--- config.mk ---
export PLATFORM = ihp-sg13g2
export DESIGN_NAME = operand_fetch_flat
export DESIGN_NICKNAME = d
export VERILOG_FILES = /design/src/rtl/operand_fetch_if.sv /design/src/rtl/operand_fetch.sv /design/src/flat_wrapper.sv
export SDC_FILE = /design/constraint.sdc
export NUM_CORES = 1
export LEC_CHECK = 0
export BUFFER_PORTS_ARGS = -buffer_cell sg13g2_buf_2
export CELL_PAD_IN_SITES_DETAIL_PLACEMENT = 0
export CELL_PAD_IN_SITES_GLOBAL_PLACEMENT = 2
export CORE_UTILIZATION = 33
export DETAILED_ROUTE_END_ITERATION = 16
export PLACE_DENSITY = 0.86
export SLEW_MARGIN = 20
export SYNTH_ARGS = -nofsm -noshare
export SYNTH_HDL_FRONTEND = slang
export SYNTH_SLANG_ARGS = --single-unit
export TNS_END_PERCENT = 10
--- constraint.sdc ---
create_clock -name clk -period 2.2 [get_ports clk]
set_input_delay 0.33 -clock clk [delete_from_list [all_inputs] [get_ports clk]]
set_output_delay 0.33 -clock clk [all_outputs]
set_load 0.01 [all_outputs]
--- src/rtl/operand_fetch_if.sv ---
// Decode-side and EX-side handshake bundles for the operand fetch stage.
// A beat moves on a rising edge when valid && ready; valid may not depend on ready.
interface operand_fetch_if #(
  parameter int CTRL_W = 16
);
  logic              in_valid;
  logic              in_ready;
  logic [4:0]        in_rs1_addr;
  logic [4:0]        in_rs2_addr;
  logic [4:0]        in_rd_addr;
  logic              in_rd_we;
  logic [31:0]       in_pc;
  logic [31:0]       in_imm;
  logic [CTRL_W-1:0] in_ctrl;

  logic              out_valid;
  logic              out_ready;
  logic [31:0]       out_rs1_val;
  logic [31:0]       out_rs2_val;
  logic [31:0]       out_pc;
  logic [31:0]       out_imm;
  logic [CTRL_W-1:0] out_ctrl;
  logic [4:0]        out_rd_addr;
  logic              out_rd_we;

  modport master (
    output in_valid, in_rs1_addr, in_rs2_addr, in_rd_addr, in_rd_we, in_pc, in_imm, in_ctrl,
    input  in_ready,
    input  out_valid, out_rs1_val, out_rs2_val, out_pc, out_imm, out_ctrl, out_rd_addr, out_rd_we,
    output out_ready
  );

  modport slave (
    input  in_valid, in_rs1_addr, in_rs2_addr, in_rd_addr, in_rd_we, in_pc, in_imm, in_ctrl,
    output in_ready,
    output out_valid, out_rs1_val, out_rs2_val, out_pc, out_imm, out_ctrl, out_rd_addr, out_rd_we,
    input  out_ready
  );
endinterface

--- src/rtl/operand_fetch.sv ---
// Operand fetch stage: register-file read with writeback bypass, RAW stalls driven by
// per-register in-flight counters, and a single registered entry toward EX.
module operand_fetch #(
  parameter int CTRL_W = 16,
  parameter int CNT_W  = 2
) (
  input  logic        clk,
  input  logic        rst_n,
  operand_fetch_if.slave io,
  output logic [4:0]  rf_rs1_addr,
  output logic [4:0]  rf_rs2_addr,
  input  logic [31:0] rf_rs1_data,
  input  logic [31:0] rf_rs2_data,
  input  logic        wb_valid,
  input  logic        wb_we,
  input  logic [4:0]  wb_rd_addr,
  input  logic [31:0] wb_rd_data,
  input  logic        flush
);
  localparam logic [CNT_W-1:0] CNT_MAX = {CNT_W{1'b1}};
  localparam logic [CNT_W-1:0] CNT_ONE = CNT_W'(1);

  logic [CNT_W-1:0]  cnt_q [32];
  logic [CNT_W-1:0]  cnt_d [32];
  logic              out_valid_q, out_valid_d;
  logic [31:0]       out_rs1_q, out_rs1_d, out_rs2_q, out_rs2_d;
  logic [31:0]       out_pc_q, out_pc_d, out_imm_q, out_imm_d;
  logic [CTRL_W-1:0] out_ctrl_q, out_ctrl_d;
  logic [4:0]        out_rd_q, out_rd_d;
  logic              out_we_q, out_we_d;

  logic        wb_hit, rs1_haz, rs2_haz, sat_haz, in_ready, accept, xfer, kill;
  logic [31:0] rs1_val, rs2_val;

  assign rf_rs1_addr = io.in_rs1_addr;
  assign rf_rs2_addr = io.in_rs2_addr;

  always_comb begin
    wb_hit  = wb_valid && wb_we;
    rs1_val = (wb_hit && wb_rd_addr == io.in_rs1_addr && io.in_rs1_addr != 5'd0) ? wb_rd_data : rf_rs1_data;
    rs2_val = (wb_hit && wb_rd_addr == io.in_rs2_addr && io.in_rs2_addr != 5'd0) ? wb_rd_data : rf_rs2_data;
    // A single pending write that retires this cycle is covered by the bypass path.
    rs1_haz = io.in_rs1_addr != 5'd0 && cnt_q[io.in_rs1_addr] != '0 &&
              !(cnt_q[io.in_rs1_addr] == CNT_ONE && wb_hit && wb_rd_addr == io.in_rs1_addr);
    rs2_haz = io.in_rs2_addr != 5'd0 && cnt_q[io.in_rs2_addr] != '0 &&
              !(cnt_q[io.in_rs2_addr] == CNT_ONE && wb_hit && wb_rd_addr == io.in_rs2_addr);
    sat_haz = io.in_rd_we && io.in_rd_addr != 5'd0 && cnt_q[io.in_rd_addr] == CNT_MAX;
    in_ready = !flush && (!out_valid_q || io.out_ready) && !(rs1_haz || rs2_haz || sat_haz);
    accept   = io.in_valid && in_ready;
    xfer     = out_valid_q && io.out_ready;
    kill     = flush && out_valid_q && !io.out_ready;
  end

  always_comb begin
    logic             inc;
    logic [1:0]       dec;
    logic [CNT_W:0]   sum;
    inc = 1'b0;
    dec = 2'd0;
    sum = '0;
    for (int r = 0; r < 32; r++) begin
      inc = accept && io.in_rd_we && io.in_rd_addr == 5'(r);
      dec = {1'b0, wb_valid && wb_rd_addr == 5'(r)} +
            {1'b0, kill && out_we_q && out_rd_q == 5'(r)};
      sum = {1'b0, cnt_q[r]} + (CNT_W+1)'(inc);
      if (r == 0 || sum <= (CNT_W+1)'(dec)) cnt_d[r] = '0;
      else                                 cnt_d[r] = CNT_W'(sum - (CNT_W+1)'(dec));
    end
  end

  always_comb begin
    out_valid_d = out_valid_q;
    out_rs1_d   = out_rs1_q;
    out_rs2_d   = out_rs2_q;
    out_pc_d    = out_pc_q;
    out_imm_d   = out_imm_q;
    out_ctrl_d  = out_ctrl_q;
    out_rd_d    = out_rd_q;
    out_we_d    = out_we_q;
    if (accept) begin
      out_valid_d = 1'b1;
      out_rs1_d   = rs1_val;
      out_rs2_d   = rs2_val;
      out_pc_d    = io.in_pc;
      out_imm_d   = io.in_imm;
      out_ctrl_d  = io.in_ctrl;
      out_rd_d    = io.in_rd_addr;
      out_we_d    = io.in_rd_we;
    end else if (xfer || kill) begin
      out_valid_d = 1'b0;
    end
  end

  always_ff @(posedge clk or negedge rst_n) begin
    if (!rst_n) begin
      for (int r = 0; r < 32; r++) cnt_q[r] <= '0;
      out_valid_q <= 1'b0;
      out_rs1_q   <= '0;
      out_rs2_q   <= '0;
      out_pc_q    <= '0;
      out_imm_q   <= '0;
      out_ctrl_q  <= '0;
      out_rd_q    <= '0;
      out_we_q    <= 1'b0;
    end else begin
      for (int r = 0; r < 32; r++) cnt_q[r] <= cnt_d[r];
      out_valid_q <= out_valid_d;
      out_rs1_q   <= out_rs1_d;
      out_rs2_q   <= out_rs2_d;
      out_pc_q    <= out_pc_d;
      out_imm_q   <= out_imm_d;
      out_ctrl_q  <= out_ctrl_d;
      out_rd_q    <= out_rd_d;
      out_we_q    <= out_we_d;
    end
  end

  assign io.in_ready    = in_ready;
  assign io.out_valid   = out_valid_q;
  assign io.out_rs1_val = out_rs1_q;
  assign io.out_rs2_val = out_rs2_q;
  assign io.out_pc      = out_pc_q;
  assign io.out_imm     = out_imm_q;
  assign io.out_ctrl    = out_ctrl_q;
  assign io.out_rd_addr = out_rd_q;
  assign io.out_rd_we   = out_we_q;
endmodule

--- src/flat_wrapper.sv ---
// flat-port wrapper written by rule: the top's interface ports become plain ports
module operand_fetch_flat 
#(
  parameter int CTRL_W = 16,
  parameter int CNT_W  = 2
)
  (clk, rst_n, rf_rs1_addr, rf_rs2_addr, rf_rs1_data, rf_rs2_data, wb_valid, wb_we, wb_rd_addr, wb_rd_data, flush, io_in_valid, io_in_rs1_addr, io_in_rs2_addr, io_in_rd_addr, io_in_rd_we, io_in_pc, io_in_imm, io_in_ctrl, io_in_ready, io_out_valid, io_out_rs1_val, io_out_rs2_val, io_out_pc, io_out_imm, io_out_ctrl, io_out_rd_addr, io_out_rd_we, io_out_ready);
  operand_fetch_if #(.CTRL_W(CTRL_W)) io_i ();
  input  logic clk;
  input  logic rst_n;
  output logic [4:0] rf_rs1_addr;
  output logic [4:0] rf_rs2_addr;
  input  logic [31:0] rf_rs1_data;
  input  logic [31:0] rf_rs2_data;
  input  logic wb_valid;
  input  logic wb_we;
  input  logic [4:0] wb_rd_addr;
  input  logic [31:0] wb_rd_data;
  input  logic flush;
  input wire logic [$bits(io_i.in_valid)-1:0] io_in_valid;
  input wire logic [$bits(io_i.in_rs1_addr)-1:0] io_in_rs1_addr;
  input wire logic [$bits(io_i.in_rs2_addr)-1:0] io_in_rs2_addr;
  input wire logic [$bits(io_i.in_rd_addr)-1:0] io_in_rd_addr;
  input wire logic [$bits(io_i.in_rd_we)-1:0] io_in_rd_we;
  input wire logic [$bits(io_i.in_pc)-1:0] io_in_pc;
  input wire logic [$bits(io_i.in_imm)-1:0] io_in_imm;
  input wire logic [$bits(io_i.in_ctrl)-1:0] io_in_ctrl;
  output wire logic [$bits(io_i.in_ready)-1:0] io_in_ready;
  output wire logic [$bits(io_i.out_valid)-1:0] io_out_valid;
  output wire logic [$bits(io_i.out_rs1_val)-1:0] io_out_rs1_val;
  output wire logic [$bits(io_i.out_rs2_val)-1:0] io_out_rs2_val;
  output wire logic [$bits(io_i.out_pc)-1:0] io_out_pc;
  output wire logic [$bits(io_i.out_imm)-1:0] io_out_imm;
  output wire logic [$bits(io_i.out_ctrl)-1:0] io_out_ctrl;
  output wire logic [$bits(io_i.out_rd_addr)-1:0] io_out_rd_addr;
  output wire logic [$bits(io_i.out_rd_we)-1:0] io_out_rd_we;
  input wire logic [$bits(io_i.out_ready)-1:0] io_out_ready;
  assign io_i.in_valid = io_in_valid;
  assign io_i.in_rs1_addr = io_in_rs1_addr;
  assign io_i.in_rs2_addr = io_in_rs2_addr;
  assign io_i.in_rd_addr = io_in_rd_addr;
  assign io_i.in_rd_we = io_in_rd_we;
  assign io_i.in_pc = io_in_pc;
  assign io_i.in_imm = io_in_imm;
  assign io_i.in_ctrl = io_in_ctrl;
  assign io_in_ready = io_i.in_ready;
  assign io_out_valid = io_i.out_valid;
  assign io_out_rs1_val = io_i.out_rs1_val;
  assign io_out_rs2_val = io_i.out_rs2_val;
  assign io_out_pc = io_i.out_pc;
  assign io_out_imm = io_i.out_imm;
  assign io_out_ctrl = io_i.out_ctrl;
  assign io_out_rd_addr = io_i.out_rd_addr;
  assign io_out_rd_we = io_i.out_rd_we;
  assign io_i.out_ready = io_out_ready;
  operand_fetch #(.CTRL_W(CTRL_W), .CNT_W(CNT_W)) u_core (.clk(clk), .rst_n(rst_n), .io(io_i), .rf_rs1_addr(rf_rs1_addr), .rf_rs2_addr(rf_rs2_addr), .rf_rs1_data(rf_rs1_data), .rf_rs2_data(rf_rs2_data), .wb_valid(wb_valid), .wb_we(wb_we), .wb_rd_addr(wb_rd_addr), .wb_rd_data(wb_rd_data), .flush(flush));
endmodule
== Word-level counts from Yosys, hierarchy flattened ==
Index checks and enable logic that the tools add are counted.

* Bitwise logic cells: 3
* Order comparisons: 34
* Reduce and logical (&&, ||, !) cells: 132
* Equal/unequal tests: 98
* Muxes and demuxes: 44
* Add/sub/neg operators: 93

{| class="wikitable"
|+ Operator list
! operator !! count
|-
| $eq A5 B5 Y1 const B || 48
|-
| $eq A5 B4 Y1 const B || 24
|-
| $logic_and A1 B1 Y1 || 116
|-
| $add A2 B1 Y3 || 31
|-
| $le A3 B2 Y1 || 31
|-
| $mux W2 || 37
|-
| $mux W32 || 2
|-
| $add A1 B1 Y2 || 31
|-
| $sub A2 B2 Y2 || 31
|-
| $eq A5 B3 Y1 const B || 12
|-
| $bmux W2 S5 || 3
|-
| $eq A5 B2 Y1 const B || 6
|-
| $ge A6 B6 Y1 const B || 3
|-
| $not A5 Y6 || 3
|-
| $eq A5 B1 Y1 const B || 3
|-
| $reduce_bool A5 Y1 || 3
|-
| $eq A5 B5 Y1 || 2
|-
| $logic_not A1 Y1 || 6
|-
| $reduce_bool A2 Y1 || 3
|-
| $eq A2 B1 Y1 const B || 2
|-
| $logic_or A1 B1 Y1 || 4
|-
| $eq A2 B2 Y1 const B || 1
|-
| $mux W1 || 2
|}

* Flip-flop bits (word level): 213
* Output and inout port bits: 162
* Word-level logic and storage cells: 443

== Longest topological paths before layout ==
Gate-level depths: netlist of the first run.

* Depth in word-level cells: 19
* Depth in mapped cells: 17
* Gate-level depth less buffers: 9

== Worst setup path after synthesis of the first run ==
OpenSTA, ideal clock, no wires.

* Path type: input to register
* Start: input port io_in_rd_addr[2]
* End: register u_core.cnt_q[28] (netlist bit)
* Setup time: 0.139 ns
* Data arrival time: 2.016 ns
* Data required time: 2.061 ns
* Path buffers: 5
* Path slack: 0.045 ns
* Cell stages on the path: 14
* Cells stage by stage: buf_4 > buf_4 > mux2_1 > mux4_1 > a221oi_1 > nand2b_1 > and4_1 > buf_2 > nand3_1 > buf_4 > buf_8 > nor3_1 > mux2_1 > a221oi_1

{| class="wikitable"
|+ RTL lines
! element !! RTL line !! text
|-
| from (decl) || flat_wrapper.sv:23 || <nowiki>input wire logic [$bits(io_i.in_rd_addr)-1:0] io_in_rd_addr;</nowiki>
|-
| to (decl) || operand_fetch.sv:23 || <nowiki>logic [CNT_W-1:0] cnt_q [32];</nowiki>
|}

==> qor.yml, run 1 <==
outcome: "finished clean"
powerDensity_nw_per_um2: 451
htreeDepth: 2
core_um2: 81200
routed_via_density: 6.46
initial_core_util_pct: 33.5
switching_power_w: 0.00373
antenna_cells: 0
timing_worst_setup_path_type: "in2reg"
avgSynthCellArea_um2: 16.3
required_ns: 2.33
syn2layout_area_growth_pct: 21.2
seq_power_share_pct: 51.5
die_x_um: 322
synth_cell_types: 40
crit_start: "io_in_rd_addr[2]"
cp_num_buf_inv: 5
switching_share_pct: 25.1
p_comb_share_pct: 25.3
max_slew_margin_pct: 85.1
dieArea_um2: 104000
clockRootBuffer: "buf_16"
crit_arrival_ns: 2.25
clock.fmax_mhz: 472
critPathSlowestCell: "mux4_1"
synth-seq-cells: 213
ys_warn_count: 1
instances_no_fill: 2195
final_util_pct: 40.6
min_from: "io_in_imm[20]"
reg2reg_from: "u_core.cnt_q[1]"
cpPeakStageDelay_ns: 0.21
cts_buffers: 32
final.min_clock_period_ns: 2.12
wl_per_cell_um: 36.3
setup_viol: 0
grt_max_degree: 9
clock_path_buffers: 3
crit_fanout: 7
first_pass_iters: 5
synth.mux.area_fraction_pct: 16.6
row_count: 75
insertion_delay_ns: 0.27
path_cells: "buf_4 > buf_8 > mux2_1 > mux4_1 > a221oi_1 > nand2b_1 > and4_1 > buf_1 > buf_4 > buf_2 > nand4_1 > xnor2_1 > a221oi_1 > o21ai_1"
synth-simple-area-share_pct: 21.0
finalHoldViolCount: 0
ys.flop_type: "dfrbpq_1"
synth_area_leader_cell: "dfrbpq_1"
tightest_slew_ns: 0.374
synth_comb_area_leader: "simple AND/OR/NAND/NOR gates"
synthTopCellsByArea: "dfrbpq_1, mux2_1, nor2_1"
drt_iter0_markers: 896
synth_xor_area_share_pct: 3.26
crit_family: "simple AND/OR/NAND/NOR gates"
via_count: 14200
grt_pass1_wl_mm: 112
startpoint_type: "input pin"
grt_use_total_pct: 9.58
clock_sinks: 213
crit_path_end_kind: "register"
die_y_um: 322
synth-seq-area-share_pct: 38.4
cts.clk_slew.worst_paths_ns: 0.03
antenna_found_initial: 0
drv_cap: 0
synth_compound_area_share_pct: 10.0
gp_congestion: 0.631
synthCells: 1671
io_pins: 366
syn_nets: 1875
ant_nets: 0
drive_above_1_share_pct: 26.3
synth_top_area_share_pct: 38.4
tap_cells: 0
period_share_pct: 96.3
grt_pass1_vias: 14200
holdCritPathClass: "in2reg"
drv_slew: 0
dp_slack_ns: -0.378
cts_hold_buffers: 0
wirelength_mm: 79.6
drc: 0
gr-total-overflow: 0
syn_area_um2: 27200
cts_tree: "built"
dpl.hpwl_mm: 66.4
port_buffers: 365
vdd_drop_max_uv: 5090
drv_fanout: 0
power_leakage_nw: 3220
p_int_w: 0.0111
finClkSkew_ns: 0.0264
placed_area_um2: 31100
finalInstanceArea_um2: 33000
dp_cells: 2135
layout.nets: 2399
worst_slack_ns: 0.0820
clkPwrFrac_pct: 23.1
-- cells in the mapped netlist (6+ instances only) --
master and count:
buf_1 132, a21o_1 12, nor4_2 10, or2_1 26
and3_1 22, nor2_1 188, a21oi_1 150, nor3_2 8
buf_2 30, nand2b_1 34, a221oi_1 30, inv_1 54
nand4_1 28, or4_1 6, mux2_1 177, buf_8 39
and4_1 6, nand3b_1 10, nand3_1 27, and2_1 21
nor4_1 15, dfrbpq_1 213, xnor2_1 39, a22oi_1 6
nand2_1 84, nor2b_1 83, mux4_1 34, or3_1 7
xor2_1 22, o21ai_1 77, nor3_1 39, buf_4 26
-- routing by layer --
layer	GRT usage, %	routed length [um]	up-vias
Metal1	-	-	6953
Metal3	15.5	35100	476
Metal4	0.320	3140	8
Metal2	23.2	41300	6745
Metal5	0	67	-
-- stage by stage --
stage	total power (W)	hold WS (ns)	setup TNS, ns
5_1_grt	0.0154	0.204	-0.0829
6_report	0.0149	0.265	0
2_1_floorplan	0.00948	0.306	0
4_1_cts	0.0148	0.211	0
3_5_place_dp	0.0114	0.293	-33.68
3_3_place_gp	0.0113	0.292	-26.05
-- power by group through the flow --
stage	logic, W	registers [W]	clock network [W]
6_report	0.00377	0.00765	0.00344
5_1_grt	0.00402	0.00777	0.00361
3_3_place_gp	0.00366	0.00764	0
3_5_place_dp	0.00373	0.00767	0
4_1_cts	0.00373	0.00765	0.00346
2_1_floorplan	0.00182	0.00766	0
-- area by class of cell --
class / count / area [um2]
Clock buffer: 34 / 1520
Fill cell: 5086 / 48300
Inverter: 56 / 310
Multi-Input combinational cell: 1173 / 13900
Sequential cell: 213 / 10500
Timing Repair Buffer: 719 / 6770
-- path summary, 6_finish.rpt --
kind / slack [ns] / endpoint / depth (start not counted)
worst min-delay path: 0.27 / u_core.io.out_imm[20] / 2
worst max register to register: 0.11 / u_core.cnt_q[40] / 12
worst min register to register: 0.30 / u_core.io.out_rs2_val[31] / 2
max in group asynchronous: 1.18 / u_core.io.out_pc[31] / 4
worst max-delay path: 0.08 / u_core.cnt_q[40] / 14
min in group asynchronous: 0.35 / u_core.io.out_rd_addr[0] / 1
-- kinds of logic (layout without fill, tap and decap cells) --
| kind of cell | after synthesis | in the layout |
|---|---|---|
| xor+xnor | 61 | 61 |
| flops | 213 | 213 |
| compound gates | 276 | 276 |
| mux | 211 | 211 |
| buf+inv | 285 | 809 |
| simple gates | 625 | 625 |
-- sequential cells by signal (all words and copies together), names as in the netlist --
name and flops:
u_core.io.out_rd_we 1, u_core.io.out_pc 32, u_core.cnt_q 62, u_core.io.out_ctrl 16, u_core.io.out_rs2_val 32, u_core.io.out_rd_addr 5, u_core.io.out_valid 1, u_core.io.out_rs1_val 32
u_core.io.out_imm 32
-- placed cells by master, fill, tap and decap left out, types with 22 or more instances in the layout --
cell type and n:
mux4_1 34, xnor2_1 39, buf_16 35, a221oi_1 30
o21ai_1 77, dfrbpq_1 185, nor2b_1 82, nand2_1 84
buf_8 32, buf_1 244, dfrbpq_2 28, inv_1 53
buf_4 31, nand4_1 28, nand3_1 27, buf_2 411
or2_1 26, nor3_1 37, a21oi_1 150, mux2_1 177
nand2b_1 34, and3_1 22, nor2_1 184, xor2_1 22
-- what timing repair did --
item / in CTS / in global routing
gates cloned: 0 / 0
gates resized for setup: 9 / 39
endpoints found under the setup margin: 18 / 127
pin swaps: 2 / 16
setup buffers: 2 / 24
(Power assumes the default switching activity.)
==> run 2, diff against run 1 <==
--- a/config.mk
+++ b/config.mk
@@ -8,9 +8,9 @@
 export BUFFER_PORTS_ARGS = -buffer_cell sg13g2_buf_2
 export CELL_PAD_IN_SITES_DETAIL_PLACEMENT = 0
 export CELL_PAD_IN_SITES_GLOBAL_PLACEMENT = 2
-export CORE_UTILIZATION = 33
+export CORE_UTILIZATION = 37
 export DETAILED_ROUTE_END_ITERATION = 16
-export PLACE_DENSITY = 0.86
+export PLACE_DENSITY = 0.9
 export SLEW_MARGIN = 20
 export SYNTH_ARGS = -nofsm -noshare
 export SYNTH_HDL_FRONTEND = slang
==> constraint.sdc (replaced) <==
create_clock -name clk -period 2.21 [get_ports clk]
set_input_delay 0.3315 -clock clk [delete_from_list [all_inputs] [get_ports clk]]
set_output_delay 0.3315 -clock clk [all_outputs]
set_load 0.01 [all_outputs]
==> qor.yml, run 2 (synthesis gave the netlist of run 1 again) <==
final.min_clock_period_ns: 2.17
clock_path_buffers: 3  # unchanged
holdCritPathClass: "in2reg"  # unchanged
final_common_cell: "buf_2"  # unchanged
wl_metal3_mm: 35.9  # was 35.1 mm
tap_cells: 0  # unchanged
seq_power_share_pct: 52.3  # was 51.5%
power_leakage_nw: 2690  # was 3220 nW
clock_sinks: 213  # unchanged
io_pins: 366  # unchanged
row_count: 71  # was 75
drv_slew: 0  # unchanged
cts_tree: "built"  # unchanged
switching_share_pct: 24.9  # was 25.1%
clkPwrFrac_pct: 21.9  # was 23.1%
cts.clk_slew.worst_paths_ns: 0.03  # about the same
drc: 0  # unchanged
fillCellCount: 4374  # was 5086
tightest_slew_ns: 0.401  # was 0.374 ns
largest_reg_flops: 62  # unchanged
grt_pass1_vias: 14200  # about the same
wl_metal2_mm: 38.9  # was 41.3 mm
antenna_found_initial: 0  # unchanged
crit_arrival_ns: 1.84  # was 2.25 ns
initial_core_util_pct: 37.4  # was 33.5%
antenna_cells: 0  # unchanged
p_comb_share_pct: 25.8  # was 25.3%
dieArea_um2: 93700  # was 104000 um2
path_cells: "or2_2 > mux4_1 > a22oi_1 > or2_1 > and4_2 > nand3_1 > buf_8 > buf_16 > inv_8 > buf_8"  # was buf_4 > buf_8 > mux2_1 > mux4_1 > a221oi_1 > nand2b_1 > and4_1 > buf_1 > buf_4 > buf_2 > nand4_1 > xnor2_1 > a221oi_1 > o21ai_1
reg2reg_from: "u_core.cnt_q[43]"  # was u_core.cnt_q[1]
gr-total-overflow: 0  # unchanged
die_y_um: 306  # was 322 um
instances_no_fill: 2179  # was 2195
crit_start: "u_core.cnt_q[43]"  # was io_in_rd_addr[2]
cts_buffers: 32  # unchanged
cpPeakStageDelay_ns: 0.25  # was 0.21 ns
insertion_delay_ns: 0.32  # was 0.27 ns
vdd_drop_max_uv: 9880  # was 5090 uV
cp_common_cell: "buf_8"
first_pass_iters: 4  # was 5
routed_via_density: 6.40  # was 6.46
die_x_um: 306  # was 322 um
wl_per_cell_um: 35.6  # was 36.3 um
grt_max_degree: 9  # unchanged
grt_pass1_wl_mm: 111  # was 112 mm
wl_metal4_mm: 2.89  # was 3.14 mm
r2r_slack_ns: 0.07  # was 0.11 ns
port_buffers: 365  # unchanged
htreeDepth: 2  # unchanged
rsz0062_at_grt: "yes"
syn2layout_area_growth_pct: 20.9  # was 21.2%
cts_hold_buffers: 0  # unchanged
via_count: 13900  # was 14200
grt_use_total_pct: 10.4  # was 9.58%
core_um2: 72700  # was 81200 um2
outcome: "finished clean"  # unchanged
startpoint_type: "register"  # was input pin
ant_nets: 0  # unchanged
layout.nets: 2383  # was 2399
max_slew_margin_pct: 84.0  # was 85.1%
regMostFlops: "u_core.cnt_q"  # unchanged
required_ns: 1.88  # was 2.33 ns
gp_congestion: 0.654  # was 0.631
dpl.hpwl_mm: 65.3  # was 66.4 mm
drv_fanout: 0  # unchanged
drt_iter0_markers: 833  # was 896
clock.fmax_mhz: 460
drive_above_1_share_pct: 25.7  # was 26.3%
finClkSkew_ns: 0.0218  # was 0.0264 ns
clockRootBuffer: "buf_8"  # was buf_16
p_int_w: 0.0109  # was 0.0111 W
reg2reg_depth: 12  # unchanged
drv_cap: 0  # unchanged
critPathSlowestCell: "dfrbpq_1"  # was mux4_1
wirelength_mm: 77.7  # was 79.6 mm
crit_fanout: 7  # unchanged
setup_viol: 0  # unchanged
timing_worst_setup_path_type: "reg2out"  # was in2reg
r2r-end: "u_core.cnt_q[45]"  # was u_core.cnt_q[40]
period_share_pct: 98.4
crit_path_end_kind: "output pin"  # was register
power_w: 0.0145  # was 0.0149 W
switching_power_w: 0.00361  # was 0.00373 W
powerDensity_nw_per_um2: 442  # was 451 nW/um2
mostFrequentLayoutCells: "buf_2, buf_1, dfrbpq_1, nor2_1, mux2_1"  # unchanged
dp_cells: 2117  # was 2135
crit_end: "io_in_ready"  # was u_core.cnt_q[40]
finalHoldViolCount: 0  # unchanged
[run 2: how the worst min path moves through the flow]
stage	from	to	depth (start not counted)
after floorplan	u_core.io.out_rs2_val[0]	u_core.io.out_rs2_val[0]	2
after global placement	u_core.io.out_rs2_val[30]	u_core.io.out_rs2_val[30]	2
after detailed placement	u_core.io.out_rs2_val[24]	u_core.io.out_rs2_val[24]	2
after CTS	io_in_imm[27]	u_core.io.out_imm[27]	2
after global routing	io_in_pc[13]	u_core.io.out_pc[13]	2
final	io_in_pc[9]	u_core.io.out_pc[9]	2
[run 2: critical path: cells and delay by family, from the launching register on]
family          cells  cell delay, ns
buf+inv             4            0.30
simple gates        4            0.67
flops               1            0.25
mux                 1            0.20
compound gates      1            0.11
[run 2: per-stage QoR]
stage / area, um2 / worst slack (ns) / utilization [%] / hold slack (ns) / TNS (ns)
2_1_floorplan: 27200 / 0.0539 / - / 0.306 / 0
3_3_place_gp: 31000 / -0.165 / 42.7 / 0.293 / -12.49
3_5_place_dp: 31000 / -0.268 / 42.7 / 0.295 / -16.88
4_1_cts: 32500 / -0.0461 / 44.7 / 0.173 / -0.0461
5_1_grt: 32900 / -0.0832 / 45.2 / 0.163 / -0.803
6_report: 32900 / 0.0362 / 45.2 / 0.214 / 0
[run 2: power by group through the flow]
stage                     Clock [W]  Sequential, W  Combinational, W
after floorplan                   0        0.00763           0.00181
after global placement            0        0.00759           0.00363
after detailed placement          0        0.00761           0.00370
after CTS                   0.00321        0.00760           0.00370
after global routing        0.00336        0.00772           0.00403
final                       0.00319        0.00760           0.00375
[run 2: cell type report]
class	count	area, um2	share of cell area [%]
clock buffers	34	1410	4.30
inverters	56	321	0.977
multi-input cells	1173	13800	42.1
flip-flops and latches	213	10500	31.8
repair buffers	703	6840	20.8
[run 2: timing repair]
item / CTS / global route
setup endpoints to repair: 5 / 106
setup buffers: 3 / 26
resized for setup: 13 / 26
pin swaps: 1 / 4
[run 2: routing by layer]
layer | vias up | global-route usage, % | part of all wire [%]
Metal1 | 6927 | - | -
Metal2 | 6627 | 24.5 | 50
Metal3 | 392 | 17.5 | 46
Metal4 | 2 | 0.299 | 3.7
Metal5 | - | 0 | 0.053
==> run 3, diff against run 2 <==
--- a/config.mk
+++ b/config.mk
@@ -6,7 +6,7 @@
 export NUM_CORES = 1
 export LEC_CHECK = 0
 export BUFFER_PORTS_ARGS = -buffer_cell sg13g2_buf_2
-export CELL_PAD_IN_SITES_DETAIL_PLACEMENT = 0
+export CELL_PAD_IN_SITES_DETAIL_PLACEMENT = 2
 export CELL_PAD_IN_SITES_GLOBAL_PLACEMENT = 2
 export CORE_UTILIZATION = 37
 export DETAILED_ROUTE_END_ITERATION = 16
==> qor.yml, run 3 (synthesis gave the netlist of run 1 again) <==
via_count: 16600  # was 13900
initial_core_util_pct: 37.4  # unchanged
clkPwrFrac_pct: 21.8  # was 21.9%
clockRootBuffer: "buf_8"  # unchanged
wl_per_cell_um: 52.0  # was 35.6 um
rsz0062_at_grt: "yes"  # unchanged
crit_arrival_ns: 2.62  # was 1.84 ns
drv_cap: 0  # unchanged
outcome: "finished with violations"  # was finished clean
cts_buffers: 32  # unchanged
final_common_cell: "buf_2"  # unchanged
dpl.hpwl_mm: 77.5  # was 65.3 mm
grt_pass1_wl_mm: 145  # was 111 mm
required_ns: 2.34  # was 1.88 ns
mostFrequentLayoutCells: "buf_2, buf_1, dfrbpq_1, nor2_1, mux2_1"  # unchanged
vdd_drop_max_uv: 11200  # was 9880 uV
reg2reg_from: "u_core.cnt_q[47]"  # was u_core.cnt_q[43]
crit_family: "simple AND/OR/NAND/NOR gates"  # unchanged
dp_cells: 2117  # unchanged
final.min_clock_period_ns: 2.49  # was 2.17 ns
p_int_w: 0.0110  # was 0.0109 W
drc: 0  # unchanged
finalHoldViolCount: 0  # unchanged
fillCellCount: 4583  # was 4374
grt_max_degree: 9  # unchanged
seq_power_share_pct: 50.2  # was 52.3%
r2r-end: "u_core.cnt_q[47]"  # was u_core.cnt_q[45]
r2r_slack_ns: -0.27  # was 0.07 ns
crit_path_end_kind: "register"  # was output pin
path_cells: "buf_2 > buf_8 > mux4_1 > mux2_1 > nor3_1 > nand3b_1 > and4_1 > buf_4 > nand4_1 > buf_4 > buf_4 > o21ai_1 > a21oi_1 > nor4_2"  # was or2_2 > mux4_1 > a22oi_1 > or2_1 > and4_2 > nand3_1 > buf_8 > buf_16 > inv_8 > buf_8
reg2reg_depth: 12  # unchanged
finClkSkew_ns: 0.0293  # was 0.0218 ns
instances_no_fill: 2187  # was 2179
violations: "setup timing"
timing_worst_setup_path_type: "in2reg"  # was reg2out
p_comb_share_pct: 28.0  # was 25.8%
regMostFlops: "u_core.cnt_q"  # unchanged
fin_setup_tns_ns: -3.61  # was 0 ns
crit_start: "io_in_rs2_addr[0]"  # was u_core.cnt_q[43]
syn2layout_area_growth_pct: 23.5  # was 20.9%
seq_area_um2: 10500  # about the same
wirelength_mm: 114  # was 77.7 mm
cpPeakStageDelay_ns: 0.25  # about the same
routed_via_density: 7.59  # was 6.40
dieArea_um2: 93700  # unchanged
crit_fanout: 7  # unchanged
drt_iter0_markers: 1500  # was 833
drv_slew: 0  # unchanged
drv_fanout: 0  # unchanged
row_count: 71  # unchanged
clock.fmax_mhz: 402  # was 460 MHz
cp_common_cell: "buf_4"  # was buf_8
power_leakage_nw: 2660  # was 2690 nW
worst_slack_ns: -0.278  # was 0.0362 ns
switching_share_pct: 29.0  # was 24.9%
core_um2: 72700  # unchanged
grt_pass1_vias: 16000  # was 14200
tap_cells: 0  # unchanged
ant_nets: 0  # unchanged
clock_sinks: 213  # unchanged
wl_metal4_mm: 10.2  # was 2.89 mm
insertion_delay_ns: 0.33  # was 0.32 ns
powerDensity_nw_per_um2: 463  # was 442 nW/um2
setup_viol: 98  # was 0
htreeDepth: 2  # unchanged
holdCritPathClass: "in2reg"  # unchanged
grt_use_total_pct: 13.9  # was 10.4%
antenna_found_initial: 2  # was 0
port_buffers: 365  # unchanged
first_pass_iters: 5  # was 4
switching_power_w: 0.00451  # was 0.00361 W
die_y_um: 306  # unchanged
gr-total-overflow: 0  # unchanged
crit_end: "u_core.cnt_q[47]"  # was io_in_ready
cp_num_buf_inv: 5  # was 4
io_pins: 366  # unchanged
period_share_pct: 113  # was 98.4%
tightest_slew_ns: 0.485  # was 0.401 ns
largest_reg_flops: 62  # unchanged
wl_metal2_mm: 59.7  # was 38.9 mm
max_slew_margin_pct: 80.7  # was 84.0%
layout.nets: 2390  # was 2383
cts_tree: "built"  # unchanged
drive_above_1_share_pct: 28.0  # was 25.7%
startpoint_type: "input pin"  # was register
clock_path_buffers: 3  # unchanged
critPathSlowestCell: "mux4_1"  # was dfrbpq_1
crit_cells: 14  # was 10
gp_congestion: 0.654  # unchanged
die_x_um: 306  # unchanged
cts.clk_slew.worst_paths_ns: 0.03  # about the same
dp_slack_ns: -0.343  # was -0.268 ns
wl_metal3_mm: 43.7  # was 35.9 mm
multi_input_area_um2: 13900  # was 13800 um2
-- run 3: worst min path at each step --
stage	start	to	slack, ns	depth (start not counted)
after CTS	io_in_pc[31]	u_core.io.out_pc[31]	0.16	2
after global routing	io_in_imm[6]	u_core.io.out_imm[6]	0.15	2
after floorplan	u_core.io.out_rs2_val[0]	u_core.io.out_rs2_val[0]	0.31	2
after detailed placement	u_core.io.out_rs2_val[11]	u_core.io.out_rs2_val[11]	0.30	2
after global placement	u_core.io.out_rs2_val[30]	u_core.io.out_rs2_val[30]	0.29	2
final	io_in_imm[6]	u_core.io.out_imm[6]	0.20	2
-- run 3: worst reg2reg max path: stages (launching register included) --
cell      delay, ns
dfrbpq_2       0.26
mux4_1         0.24
mux2_1         0.18
nor3_1         0.18
nand3b_1       0.12
and4_1         0.18
buf_4          0.13
nand4_1        0.21
buf_4          0.15
buf_4          0.09
o21ai_1        0.18
a21oi_1        0.15
nor4_2         0.22
-- run 3: area by class of cell --
cell class / instances / share of cell area, %
repair buffers: 710 / 22.1
clock buffers: 34 / 4.20
diodes: 1 / 0.0162
flip-flops and latches: 213 / 31.2
inverters: 56 / 0.957
multi-input cells: 1173 / 41.5
-- run 3: repair_timing --
action / 4_1_cts / 5_1_grt
hold buffers: 0 / 0
pin swaps: 5 / 11
setup endpoints to repair: 80 / 162
setup buffers: 20 / 16
resized for setup: 28 / 96
-- run 3: stage by stage --
step | instance area (um2) | hold slack [ns] | total power (W) | utilization (%)
6_report | 33600 | 0.199 | 0.0155 | 46.2
3_3_place_gp | 31000 | 0.293 | 0.0112 | 42.7
5_1_grt | 33600 | 0.150 | 0.0159 | 46.2
3_5_place_dp | 31000 | 0.301 | 0.0115 | 42.7
2_1_floorplan | 27200 | 0.306 | 0.00944 | -
4_1_cts | 32700 | 0.163 | 0.0150 | 45.0
-- run 3: routing by layer --
| layer | vias up | share of wire, % | GRT usage (%) |
|---|---|---|---|
| Metal5 | - | 0.14 | 0 |
| Metal1 | 6948 | - | - |
| Metal3 | 1102 | 38 | 19.6 |
| Metal2 | 8537 | 52 | 37.0 |
| Metal4 | 19 | 9.0 | 0.857 |
-- run 3: power by group through the flow --
| stage | Sequential [W] | Clock (W) | Combinational (W) |
|---|---|---|---|
| floorplan | 0.00763 | 0 | 0.00181 |
| global placement | 0.00759 | 0 | 0.00363 |
| detailed placement | 0.00767 | 0 | 0.00385 |
| CTS | 0.00771 | 0.00329 | 0.00398 |
| global route | 0.00788 | 0.00349 | 0.00455 |
| finish | 0.00780 | 0.00339 | 0.00435 |
